--- src/rtl/r88_pkg.sv ---
// Shared definitions for the Rocket88 interrupt controller: FSM state
// encoding, configuration-target codes and the vector width.
package r88_pkg;

  localparam int VEC_W = 16;
  localparam int IDX_W = 4;

  typedef enum logic {
    ST_IDLE = 1'b0,
    ST_REQ  = 1'b1
  } state_t;

  typedef enum logic [1:0] {
    CFG_MASK = 2'd0,
    CFG_MODE = 2'd1,
    CFG_CLR  = 2'd2,
    CFG_SET  = 2'd3
  } cfg_sel_t;

endpackage

--- src/rtl/r88_intctl_if.sv ---
// Bundle of the source, configuration and decoder-handshake signals of
// r88_intctl. The master side is the controller, the slave side the core.
interface r88_intctl_if
  import r88_pkg::*;
#(
  parameter int NUM_IRQ = 8
) ();

  logic [NUM_IRQ-1:0] irqIn;
  logic               nmiReq;
  logic               irqEn;
  logic               cfgWrite;
  logic [1:0]         cfgSel;
  logic [NUM_IRQ-1:0] cfgData;
  logic               intAck;
  logic               intDone;
  logic               intReq;
  logic               intNmi;
  logic [VEC_W-1:0]   intVector;
  logic [NUM_IRQ-1:0] pending;
  logic [NUM_IRQ-1:0] inService;

  modport master (
    input  irqIn, nmiReq, irqEn, cfgWrite, cfgSel, cfgData, intAck, intDone,
    output intReq, intNmi, intVector, pending, inService
  );

  modport slave (
    output irqIn, nmiReq, irqEn, cfgWrite, cfgSel, cfgData, intAck, intDone,
    input  intReq, intNmi, intVector, pending, inService
  );

endinterface

--- src/rtl/r88_prio_enc.sv ---
// Lowest-index-wins priority encoder; index is meaningless when valid=0.
module r88_prio_enc
  import r88_pkg::*;
#(
  parameter int N = 8
) (
  input  logic [N-1:0]     req,
  output logic             valid,
  output logic [IDX_W-1:0] index
);

  always_comb begin
    // NOTE: default assignments first keep this block free of inferred latches.
    valid = |req;
    index = '0;
    for (int i = N - 1; i >= 0; i--) begin
      if (req[i]) index = IDX_W'(i);
    end
  end

endmodule

--- src/rtl/r88_intctl.sv ---
// Rocket88 interrupt controller: per-source level/edge pending logic, an
// edge-triggered NMI, nesting by in-service state and a request/ack FSM.
module r88_intctl
  import r88_pkg::*;
#(
  parameter int               NUM_IRQ      = 8,
  parameter logic [VEC_W-1:0] IRQ_VEC_BASE = 16'hFFE0,
  parameter logic [VEC_W-1:0] NMI_VEC      = 16'hFFFA
) (
  input  logic          sysClock,
  input  logic          resetReq,
  r88_intctl_if.master  bus
);

  typedef logic [NUM_IRQ-1:0] irq_vec_t;

  state_t           state_q, state_d;
  irq_vec_t         mask_q, mask_d;
  irq_vec_t         mode_q, mode_d;
  irq_vec_t         pending_q, pending_d;
  irq_vec_t         in_service_q, in_service_d;
  irq_vec_t         irq_prev_q, irq_prev_d;
  logic             nmi_prev_q, nmi_prev_d;
  logic             nmi_pend_q, nmi_pend_d;
  logic             nmi_service_q, nmi_service_d;
  logic [IDX_W-1:0] id_q, id_d;
  logic             int_req_q, int_req_d;
  logic             int_nmi_q, int_nmi_d;
  logic [VEC_W-1:0] int_vector_q, int_vector_d;

  cfg_sel_t         cfg_sel;
  irq_vec_t         cfg_set, cfg_clr, edge_set, edge_clr;
  irq_vec_t         irq_rise, blocked, irq_cand, id_oh, isr_oh;
  logic             nmi_rise, nmi_cand;
  logic             sel_valid, isr_valid;
  logic [IDX_W-1:0] sel_idx, isr_idx;
  logic             ack_irq, ack_nmi, done_irq, done_nmi, abandon;

  assign cfg_sel  = cfg_sel_t'(bus.cfgSel);
  assign cfg_set  = (bus.cfgWrite && cfg_sel == CFG_SET) ? bus.cfgData : '0;
  assign cfg_clr  = (bus.cfgWrite && cfg_sel == CFG_CLR) ? bus.cfgData : '0;
  assign irq_rise = bus.irqIn & ~irq_prev_q;
  assign nmi_rise = bus.nmiReq & ~nmi_prev_q;

  // A source is blocked when anything at its own or higher priority is in service.
  always_comb begin
    logic seen;
    seen    = 1'b0;
    blocked = '0;
    for (int i = 0; i < NUM_IRQ; i++) begin
      seen       = seen | in_service_q[i];
      blocked[i] = seen;
    end
  end

  assign irq_cand = pending_q & mask_q & {NUM_IRQ{bus.irqEn}} & ~blocked;
  assign nmi_cand = nmi_pend_q & ~nmi_service_q;

  r88_prio_enc #(.N(NUM_IRQ)) u_sel_enc (
    .req   (irq_cand),
    .valid (sel_valid),
    .index (sel_idx)
  );

  r88_prio_enc #(.N(NUM_IRQ)) u_done_enc (
    .req   (in_service_q),
    .valid (isr_valid),
    .index (isr_idx)
  );

  assign id_oh    = irq_vec_t'(1) << id_q;
  assign isr_oh   = irq_vec_t'(1) << isr_idx;
  assign ack_irq  = (state_q == ST_REQ) && bus.intAck && !int_nmi_q;
  assign ack_nmi  = (state_q == ST_REQ) && bus.intAck && int_nmi_q;
  assign done_nmi = bus.intDone && nmi_service_q;
  assign done_irq = bus.intDone && !nmi_service_q && isr_valid;
  assign abandon  = !int_nmi_q && (!(|(irq_cand & id_oh)) || nmi_cand);

  // Pending, in-service and configuration registers.
  always_comb begin
    mask_d = mask_q;
    mode_d = mode_q;
    if (bus.cfgWrite && cfg_sel == CFG_MASK) mask_d = bus.cfgData;
    if (bus.cfgWrite && cfg_sel == CFG_MODE) mode_d = bus.cfgData;

    edge_set  = (irq_rise | cfg_set) & mode_q;
    edge_clr  = cfg_clr | (ack_irq ? id_oh : '0);
    pending_d = (mode_q & ((pending_q & ~edge_clr) | edge_set))
              | (~mode_q & bus.irqIn);

    nmi_pend_d = (nmi_pend_q & ~ack_nmi) | nmi_rise;

    // Completion clears the old in-service state before a same-cycle ack sets.
    in_service_d  = (in_service_q & ~(done_irq ? isr_oh : '0))
                  | (ack_irq ? id_oh : '0);
    nmi_service_d = (nmi_service_q & ~done_nmi) | ack_nmi;

    irq_prev_d = bus.irqIn;
    nmi_prev_d = bus.nmiReq;
  end

  // Request FSM; every output is the next value of its own register.
  always_comb begin
    state_d      = state_q;
    id_d         = id_q;
    int_req_d    = int_req_q;
    int_nmi_d    = int_nmi_q;
    int_vector_d = int_vector_q;
    case (state_q)
      ST_IDLE: begin
        if (nmi_cand) begin
          state_d      = ST_REQ;
          int_req_d    = 1'b1;
          int_nmi_d    = 1'b1;
          int_vector_d = NMI_VEC;
        end else if (sel_valid) begin
          state_d      = ST_REQ;
          id_d         = sel_idx;
          int_req_d    = 1'b1;
          int_nmi_d    = 1'b0;
          int_vector_d = IRQ_VEC_BASE + VEC_W'({sel_idx, 1'b0});
        end
      end
      ST_REQ: begin
        if (bus.intAck || abandon) begin
          state_d   = ST_IDLE;
          int_req_d = 1'b0;
          int_nmi_d = 1'b0;
        end
      end
      default: state_d = ST_IDLE;
    endcase
  end

  always_ff @(posedge sysClock) begin
    // NOTE: non-blocking assignments so every flop samples pre-edge values.
    if (resetReq) begin
      state_q       <= ST_IDLE;
      mask_q        <= '0;
      mode_q        <= '0;
      pending_q     <= '0;
      in_service_q  <= '0;
      irq_prev_q    <= '0;
      nmi_prev_q    <= 1'b1;
      nmi_pend_q    <= 1'b0;
      nmi_service_q <= 1'b0;
      id_q          <= '0;
      int_req_q     <= 1'b0;
      int_nmi_q     <= 1'b0;
      int_vector_q  <= '0;
    end else begin
      state_q       <= state_d;
      mask_q        <= mask_d;
      mode_q        <= mode_d;
      pending_q     <= pending_d;
      in_service_q  <= in_service_d;
      irq_prev_q    <= irq_prev_d;
      nmi_prev_q    <= nmi_prev_d;
      nmi_pend_q    <= nmi_pend_d;
      nmi_service_q <= nmi_service_d;
      id_q          <= id_d;
      int_req_q     <= int_req_d;
      int_nmi_q     <= int_nmi_d;
      int_vector_q  <= int_vector_d;
    end
  end

  assign bus.intReq    = int_req_q;
  assign bus.intNmi    = int_nmi_q;
  assign bus.intVector = int_vector_q;
  assign bus.pending   = pending_q;
  assign bus.inService = in_service_q;

endmodule

--- src/flat_wrapper.sv ---
// flat-port wrapper written by rule: the top's interface ports become plain ports
module r88_intctl_flat import r88_pkg::*;
#(
  parameter int               NUM_IRQ      = 8,
  parameter logic [VEC_W-1:0] IRQ_VEC_BASE = 16'hFFE0,
  parameter logic [VEC_W-1:0] NMI_VEC      = 16'hFFFA
)
  (sysClock, resetReq, bus_irqIn, bus_nmiReq, bus_irqEn, bus_cfgWrite, bus_cfgSel, bus_cfgData, bus_intAck, bus_intDone, bus_intReq, bus_intNmi, bus_intVector, bus_pending, bus_inService);
  r88_intctl_if #(.NUM_IRQ(NUM_IRQ)) bus_i ();
  input  logic sysClock;
  input  logic resetReq;
  input wire logic [$bits(bus_i.irqIn)-1:0] bus_irqIn;
  input wire logic [$bits(bus_i.nmiReq)-1:0] bus_nmiReq;
  input wire logic [$bits(bus_i.irqEn)-1:0] bus_irqEn;
  input wire logic [$bits(bus_i.cfgWrite)-1:0] bus_cfgWrite;
  input wire logic [$bits(bus_i.cfgSel)-1:0] bus_cfgSel;
  input wire logic [$bits(bus_i.cfgData)-1:0] bus_cfgData;
  input wire logic [$bits(bus_i.intAck)-1:0] bus_intAck;
  input wire logic [$bits(bus_i.intDone)-1:0] bus_intDone;
  output wire logic [$bits(bus_i.intReq)-1:0] bus_intReq;
  output wire logic [$bits(bus_i.intNmi)-1:0] bus_intNmi;
  output wire logic [$bits(bus_i.intVector)-1:0] bus_intVector;
  output wire logic [$bits(bus_i.pending)-1:0] bus_pending;
  output wire logic [$bits(bus_i.inService)-1:0] bus_inService;
  assign bus_i.irqIn = bus_irqIn;
  assign bus_i.nmiReq = bus_nmiReq;
  assign bus_i.irqEn = bus_irqEn;
  assign bus_i.cfgWrite = bus_cfgWrite;
  assign bus_i.cfgSel = bus_cfgSel;
  assign bus_i.cfgData = bus_cfgData;
  assign bus_i.intAck = bus_intAck;
  assign bus_i.intDone = bus_intDone;
  assign bus_intReq = bus_i.intReq;
  assign bus_intNmi = bus_i.intNmi;
  assign bus_intVector = bus_i.intVector;
  assign bus_pending = bus_i.pending;
  assign bus_inService = bus_i.inService;
  r88_intctl #(.NUM_IRQ(NUM_IRQ), .IRQ_VEC_BASE(IRQ_VEC_BASE), .NMI_VEC(NMI_VEC)) u_core (.sysClock(sysClock), .resetReq(resetReq), .bus(bus_i));
endmodule
--- config.mk ---
export PLATFORM = ihp-sg13g2
export DESIGN_NAME = r88_intctl_flat
export DESIGN_NICKNAME = d
export VERILOG_FILES = /design/src/rtl/r88_pkg.sv /design/src/rtl/r88_intctl_if.sv /design/src/rtl/r88_prio_enc.sv /design/src/rtl/r88_intctl.sv /design/src/flat_wrapper.sv
export SDC_FILE = /design/constraint.sdc
export NUM_CORES = 1
export LEC_CHECK = 0
export BUFFER_PORTS_ARGS = -buffer_cell sg13g2_buf_1
export CAP_MARGIN = 0
export CORE_MARGIN = 35
export CORE_UTILIZATION = 45
export CTS_BUF_LIST = sg13g2_buf_4 sg13g2_buf_8 sg13g2_buf_16
export DETAILED_ROUTE_END_ITERATION = 10
export MAX_ROUTING_LAYER = Metal4
export PLACE_DENSITY = 0.8
export SLEW_MARGIN = 40
export SYNTH_ARGS = -nofsm -noshare
export SYNTH_HDL_FRONTEND = slang
export SYNTH_SLANG_ARGS = --single-unit
--- constraint.sdc ---
create_clock -name sysClock -period 1.35 [get_ports sysClock]
set_input_delay 0.0675 -clock sysClock [delete_from_list [all_inputs] [get_ports sysClock]]
set_output_delay 0.0675 -clock sysClock [all_outputs]
set_load 0.01 [all_outputs]
==> results.sh, run 1 <==
export IMPL_status="completed"
export IMPL_portBuffers=57
export IMPL_max_cap_violations=0
export IMPL_grt_max_degree=9
export IMPL_ys_ff_latch=54
export IMPL_hold_depth=3
export IMPL_fin_crit_sh=0.9357
export IMPL_ant_nets=0
export IMPL_htree_num_levels=3
export IMPL_initial_core_util=0.4703
export IMPL_p_total_w=0.003077
export IMPL_rsz0062_at_grt="true"
export IMPL_hold_path_class="in -> reg"
export IMPL_pre_cts_slack_ns=0.06749
export IMPL_path_depth=7
export IMPL_cts_tree="built"
export IMPL_critPathBufInv=2
export IMPL_core_sq_um=10830
export IMPL_cp_required_ns=1.44
export IMPL_tightest_slew_ns=0.3575
export IMPL_drv_fanout=0
export IMPL_drc_errors=0
export IMPL_reg2reg_slack_ns=0.09
export IMPL_synth_area_per_cell_sq_um=15.33
export IMPL_r2r_cells=7
export IMPL_fmax_ghz=0.7916
export IMPL_worstPathArrival_ns=1.35
export IMPL_die_area_sq_um=31100
export IMPL_finalSetupViolations=0
export IMPL_layout_common_cells="buf_1 (79), nand2_1 (66), tiehi (54), dfrbpq_1 (51), a21oi_1 (40)"
export IMPL_cp_end_kind="flop"
export IMPL_cts_root_buf="buf_4"
export IMPL_path_clk_slew_ns=0.05
export IMPL_worst_setup_path_type="reg -> reg"
export IMPL_cpPeakStageDelay_ns=0.22
export IMPL_worstPathCellList="nand3b_1 -> a21o_1 -> a221oi_1 -> buf_1 -> buf_1 -> nand2_1 -> a221oi_1"
export IMPL_rows=27
export IMPL_nets=489
export IMPL_wl_mm=11.60
export IMPL_fin_crit_ns=1.263
export IMPL_syn2layout_area_growth_pct=21.63
export IMPL_firstDrtPassIters=4
export IMPL_r2r_start="u_core.bus.inService[7]$_SDFF_PP0_"
export IMPL_ys_seq_area_frac=0.5196
export IMPL_pwr_density_cell_nw_per_um2=496.9
export IMPL_viasPerCell=5.599
export IMPL_die_height_um=176.4
export IMPL_final_hold_viol_count=0
export IMPL_worst_setup_path_start_kind="flop"
export IMPL_p_leak_nw=308.6
export IMPL_worstPathMaxFanout=4
export IMPL_worst_slack_ns=0.08678
export IMPL_grt_first_pass_wirelength_mm=17.69
export IMPL_grt_usage=0.06932
export IMPL_die_w_um=176.4
export IMPL_slew_headroom=0.8574
export IMPL_crit_slowest_cell="a221oi_1"
export IMPL_dp_hpwl_mm=9.471
export IMPL_num_tap_cells=0
export IMPL_syn_area_sq_um=5091
export IMPL_insertion_delay_ns=0.24
export IMPL_num_io_pins=59
export IMPL_gp_congestion=0.6585
export IMPL_min_from="bus_cfgData[5]"
export IMPL_finalClockSkew_ns=0.007489
export IMPL_overflow=0
export IMPL_cts_made_buffers=9
export IMPL_grt_pass1_vias=2617
export IMPL_layout_commonest_cell="buf_1"
export IMPL_holdWs_ns=0.01896
export IMPL_synth_distinct_cells=29
export IMPL_crit_path_start="u_core.bus.inService[7]$_SDFF_PP0_"
export IMPL_slew_viol_final=0
export IMPL_num_antenna_cells=0
export IMPL_peakVddDrop_uv=6308
export IMPL_cts_sinks=54
export IMPL_antenna_found_initial=0
export IMPL_cp_top_family="compound AO/OA/AOI/OAI gates"
export IMPL_drive_gt1_frac=0.03664
export IMPL_syn_inst=332
export IMPL_wl_per_cell_um=25.00
export IMPL_cts_buffer_depth=2
export IMPL_ys_warn_count=1
export IMPL_vias=2598
export IMPL_drtIter0Drc=150
-- report_power, final --
part           switching [W]  total [W]  internal [W]
Clock               0.000335   0.000585      0.000250
Combinational       0.000147   0.000244     0.0000968
Sequential         0.0000259    0.00225       0.00222
-- cell usage after synthesis, drive strengths merged --
library cell | n | share of area
tielo | 1 | 0.0014
mux2 | 7 | 0.025
nor2 | 20 | 0.029
and3 | 2 | 0.0050
a21o | 6 | 0.015
o21ai | 14 | 0.025
inv | 21 | 0.022
nand3b | 2 | 0.0050
nand2 | 66 | 0.094
and4 | 1 | 0.0029
a221oi | 7 | 0.020
nand3 | 8 | 0.014
or4 | 1 | 0.0029
dfrbpq | 54 | 0.52
nand4 | 8 | 0.017
a22oi | 10 | 0.021
or3 | 1 | 0.0025
or2 | 3 | 0.0053
buf | 21 | 0.030
nor2b | 17 | 0.031
nor3 | 6 | 0.011
and2 | 5 | 0.0089
tiehi | 1 | 0.0014
nand2b | 8 | 0.014
a21oi | 40 | 0.071
nor4 | 2 | 0.0043
-- area by class of cell --
class,instances,area [sq um]
Timing Repair Buffer,89,722.1
Tie cell,55,399.2
Fill cell,622,4634
Sequential cell,54,2651
Clock inverter,2,10.89
Clock buffer,9,130.6
Multi-Input combinational cell,234,2165
Inverter,21,114.3
-- sequential cells by signal, indices dropped and copies added, names as in the netlist --
name and flops:
u_core.id_q 3, u_core.irq_prev_q 8, u_core.mode_q 8, u_core.bus.intVector 5
u_core.bus.inService 8, u_core.mask_q 8, u_core.nmi_pend_q 1, u_core.nmi_prev_q 1
u_core.state_q 1, u_core.bus.pending 8, u_core.nmi_service_q 1, u_core.bus.intNmi 1
u_core.bus.intReq 1
-- layer usage --
| metal | wire length, um | GRT usage | vias up |
|---|---|---|---|
| Metal1 | - | - | 1375 |
| Metal2 | 5827 | 0.1233 | 1138 |
| Metal3 | 5346 | 0.08144 | 85 |
| Metal4 | 425 | 0 | 0 |
| Metal5 | 0 | - | - |
-- path summary, 6_finish.rpt --
path | end
min reg2reg | u_core.bus.intVector[2]$_SDFFE_PP0P_
min | u_core.mode_q[5]$_SDFFE_PP0P_
max | u_core.id_q[2]$_SDFFE_PP0P_
max reg2reg | u_core.id_q[2]$_SDFFE_PP0P_
-- metrics by stage --
| step | instances | TNS, ns | instance area, sq um | utilization |
|---|---|---|---|---|
| 6_report | 464 | 0 | 6193 | 0.5720 |
| 5_1_grt | 464 | -0.007523 | 6193 | 0.5720 |
| 4_1_cts | 457 | 0 | 6133 | 0.5664 |
| 3_5_place_dp | 438 | 0 | 5861 | 0.5413 |
| 3_3_place_gp | 438 | 0 | 5861 | 0.5413 |
| 2_1_floorplan | 385 | 0 | 5476 | - |
-- worst min-delay path: cells and delay by family --
family	cells	cell delay [ns]
simple gates	1	0.04
compound gates	1	0.05
buf+inv	1	0.07
-- timing repair --
| action | CTS | global route |
|---|---|---|
| gates resized for setup | 0 | 4 |
| setup endpoints to repair | 0 | 9 |
| hold buffers | 8 | 0 |
| endpoints found under the hold margin | 8 | 0 |
| setup buffers | 0 | 7 |
-- cell families after synthesis --
group                  count (synthesis)  share of synthesized area
AOI/OAI and AO/OA                     77                     0.1525
buffers and inverters                 42                    0.05239
DFF                                   54                     0.5196
muxes                                  7                    0.02530
other                                  2                   0.002851
and+or+nand+nor                      150                     0.2473
Power figures use the tool's default switching activity.
==> run 2, diff against run 1 <==
Settings changed: PLACE_DENSITY 0.8 to 0.76, SYNTH_HIERARCHICAL set to 1.
Clock period 1.35 ns to 1.6 ns, I/O delays scaled along.
==> run 2 against run 1 <==
Net effect:
- fmax shrank 17%
- non-clock buffer count grew 8
- sequential power down 14%
- sequential share of layout area shrank 2.0 points
- critical path type unchanged
- largest cell class unchanged
==> results.sh, run 2 <==
export IMPL_status="completed"
export IMPL_ys_top_cells_by_count="nand2_1 (69), dfrbpq_1 (55), a21oi_1 (33)"
export IMPL_worst_setup_path_type="reg -> reg"
export IMPL_hold_path_class="in -> reg"
export IMPL_pwr_density_cell_nw_per_um2=397.0
export IMPL_synth_distinct_cells=31
export IMPL_worstPathCellList="nand2b_2 -> or3_1 -> or2_2 -> nor3_2 -> nor4_2 -> nand2_1 -> nand2_2 -> nor2_2 -> mux2_1 -> nor2_2"
export IMPL_finalClockSkew_ns=0.003130
export IMPL_synthTopCellsByArea="dfrbpq_1 (49%), nand2_1 (9.1%), a21oi_1 (5.5%)"
export IMPL_cpMostUsedCell="nor2_2"
export IMPL_core_sq_um=11630
export IMPL_slew_viol_final=0
export IMPL_design_area_sq_um=6604
export IMPL_cts_sinks=55
export IMPL_grt_pass1_vias=2715
export IMPL_cpPeakStageDelay_ns=0.21
export IMPL_cts_made_buffers=9
export IMPL_ys_warn_count=6
export IMPL_cts_root_buf="buf_4"
export IMPL_yosysTopAreaCellShare=0.4914
export IMPL_critPathBufInv=0
export IMPL_peakVddDrop_uv=10610
export IMPL_insertion_delay_ns=0.24
export IMPL_num_io_pins=59
export IMPL_place_area_sq_um=6276
export IMPL_viasPerCell=5.433
export IMPL_cp_end_kind="flop"
export IMPL_cts_tree="built"
export IMPL_p_total_w=0.002622
export IMPL_fmax_ghz=0.6549
export IMPL_die_area_sq_um=32540
export IMPL_final_hold_viol_count=0
export IMPL_antenna_found_initial=0
export IMPL_ys_seq_area_frac=0.4914
export IMPL_worstPathArrival_ns=1.65
export IMPL_rows=28
export IMPL_initial_core_util=0.4713
export IMPL_worstPathMaxFanout=7
export IMPL_nets=529
export IMPL_layout_common_cells="buf_1 (88), nand2_1 (68), dfrbpq_1 (55), tiehi (55), a21oi_1 (33)"
export IMPL_grt_max_degree=9
export IMPL_firstDrtPassIters=4
export IMPL_portBuffers=57
export IMPL_cp_required_ns=1.72
export IMPL_die_w_um=180.4
export IMPL_drive_gt1_frac=0.05964
export IMPL_num_tap_cells=0
export IMPL_ant_nets=0
export IMPL_wl_mm=11.78
export IMPL_rsz0062_at_grt="true"
export IMPL_vias=2733
export IMPL_p_leak_nw=335.0
export IMPL_fin_crit_ns=1.527
export IMPL_synth_top_area_cell="dfrbpq_1"
export IMPL_die_height_um=180.4
export IMPL_layout_commonest_cell="buf_1"
export IMPL_fin_crit_sh=0.9544
export IMPL_grt_usage=0.06545
export IMPL_synth_area_per_cell_sq_um=14.86
export IMPL_synth_most_common_cell="nand2_1"
export IMPL_holdWs_ns=0.02042
export IMPL_tightest_slew_ns=0.3647
export IMPL_worst_slack_ns=0.07303
export IMPL_dp_hpwl_mm=9.930
export IMPL_overflow=0
export IMPL_gp_congestion=0.6523
export IMPL_htree_num_levels=3
export IMPL_crit_slowest_cell="or3_1"
export IMPL_slew_headroom=0.8545
export IMPL_worst_setup_path_start_kind="flop"
export IMPL_num_antenna_cells=0
export IMPL_setup_tns_ns=0
export IMPL_cts_buffer_depth=2
export IMPL_syn_inst=369
export IMPL_path_clk_slew_ns=0.05
export IMPL_cp_top_family="simple AND/OR/NAND/NOR gates"
export IMPL_ys_ff_latch=55
export IMPL_synth_ff_type="dfrbpq_1"
export IMPL_drtIter0Drc=154
export IMPL_grt_first_pass_wirelength_mm=17.93
export IMPL_finalSetupViolations=0
export IMPL_syn2layout_area_growth_pct=20.45
export IMPL_syn_area_sq_um=5483
export IMPL_max_cap_violations=0
export IMPL_drv_fanout=0
export IMPL_wl_per_cell_um=23.42
export IMPL_drc_errors=0
export IMPL_pre_cts_slack_ns=0.004711
[run 2: cell types whose count changed after synthesis, moves of 5 or more]
cell	delta
a21oi_1	-7
nand4_1	-7
nand3_1	+15
nand2b_1	-5
nor2_1	+5
o21ai_1	+5
a21o_1	-5
nor3_1	+9
nor4_2	+5
[run 2: kinds of logic (layout without fill, tap and decap cells)]
| family | after synthesis | after routing | share of synthesized area |
|---|---|---|---|
| AO/OA/AOI/OAI | 69 | 69 | 0.1247 |
| buffers and inverters | 46 | 126 | 0.05593 |
| flip-flops | 55 | 55 | 0.4914 |
| multiplexers | 3 | 3 | 0.009928 |
| other | 4 | 58 | 0.005295 |
| AND/OR/NAND/NOR | 192 | 192 | 0.3127 |
[run 2: repair_timing]
item,4_1_cts,5_1_grt
gates resized for setup,1,5
setup endpoints to repair,1,7
pin swaps,0,7
hold buffers,7,0
cloned,0,0
setup buffers,0,7
endpoints found under the hold margin,7,0
[run 2: final cells by class]
cell class | count | area, sq um
clock inverters | 1 | 5.443
inverters | 19 | 103.4
flip-flops and latches | 55 | 2694
clock buffers | 9 | 130.6
repair buffers | 97 | 771.1
tie cells | 58 | 420.9
fillers | 666 | 5030
multi-input cells | 264 | 2478
[run 2: final timing paths]
kind | from | end | slack (ns) | cells past startpoint
worst max-delay path | u_core/bus.inService[0]$_SDFF_PP0_ | u_core/id_q[0]$_SDFFE_PP0P_ | 0.07 | 10
worst min register to register | u_core/mask_q[0]$_SDFFE_PP0P_ | u_core/mask_q[0]$_SDFFE_PP0P_ | 0.30 | 2
worst max register to register | u_core/bus.inService[0]$_SDFF_PP0_ | u_core/id_q[0]$_SDFFE_PP0P_ | 0.07 | 10
worst min-delay path | bus_irqIn[4] | u_core/irq_prev_q[4]$_SDFF_PP0_ | 0.02 | 2
[run 2: report_power, final]
group          internal [W]  switching (W)
sequential          0.00191      0.0000190
combinational     0.0000801       0.000128
clock              0.000209       0.000276
total               0.00220       0.000423
[run 2: metal layers]
layer / track usage / routed length [um]
Metal5: - / 0
Metal4: 0 / 335
Metal3: 0.07473 / 5135
Metal2: 0.1192 / 6310
[run 2: per-stage QoR]
stage	instances	util
after CTS	496	0.5616
after detailed placement	479	0.5395
after global routing	503	0.5677
final	503	0.5677
after global placement	479	0.5395
after floorplan	423	-
[run 2: worst register-to-register path, stage delays in order, from the launching register on]
cell and delay, ns:
dfrbpq_1 0.18, nand2b_2 0.10, or3_1 0.21, or2_2 0.17
nor3_2 0.14, nor4_2 0.08, nand2_1 0.07, nand2_2 0.07
nor2_2 0.14, mux2_1 0.21, nor2_2 0.05
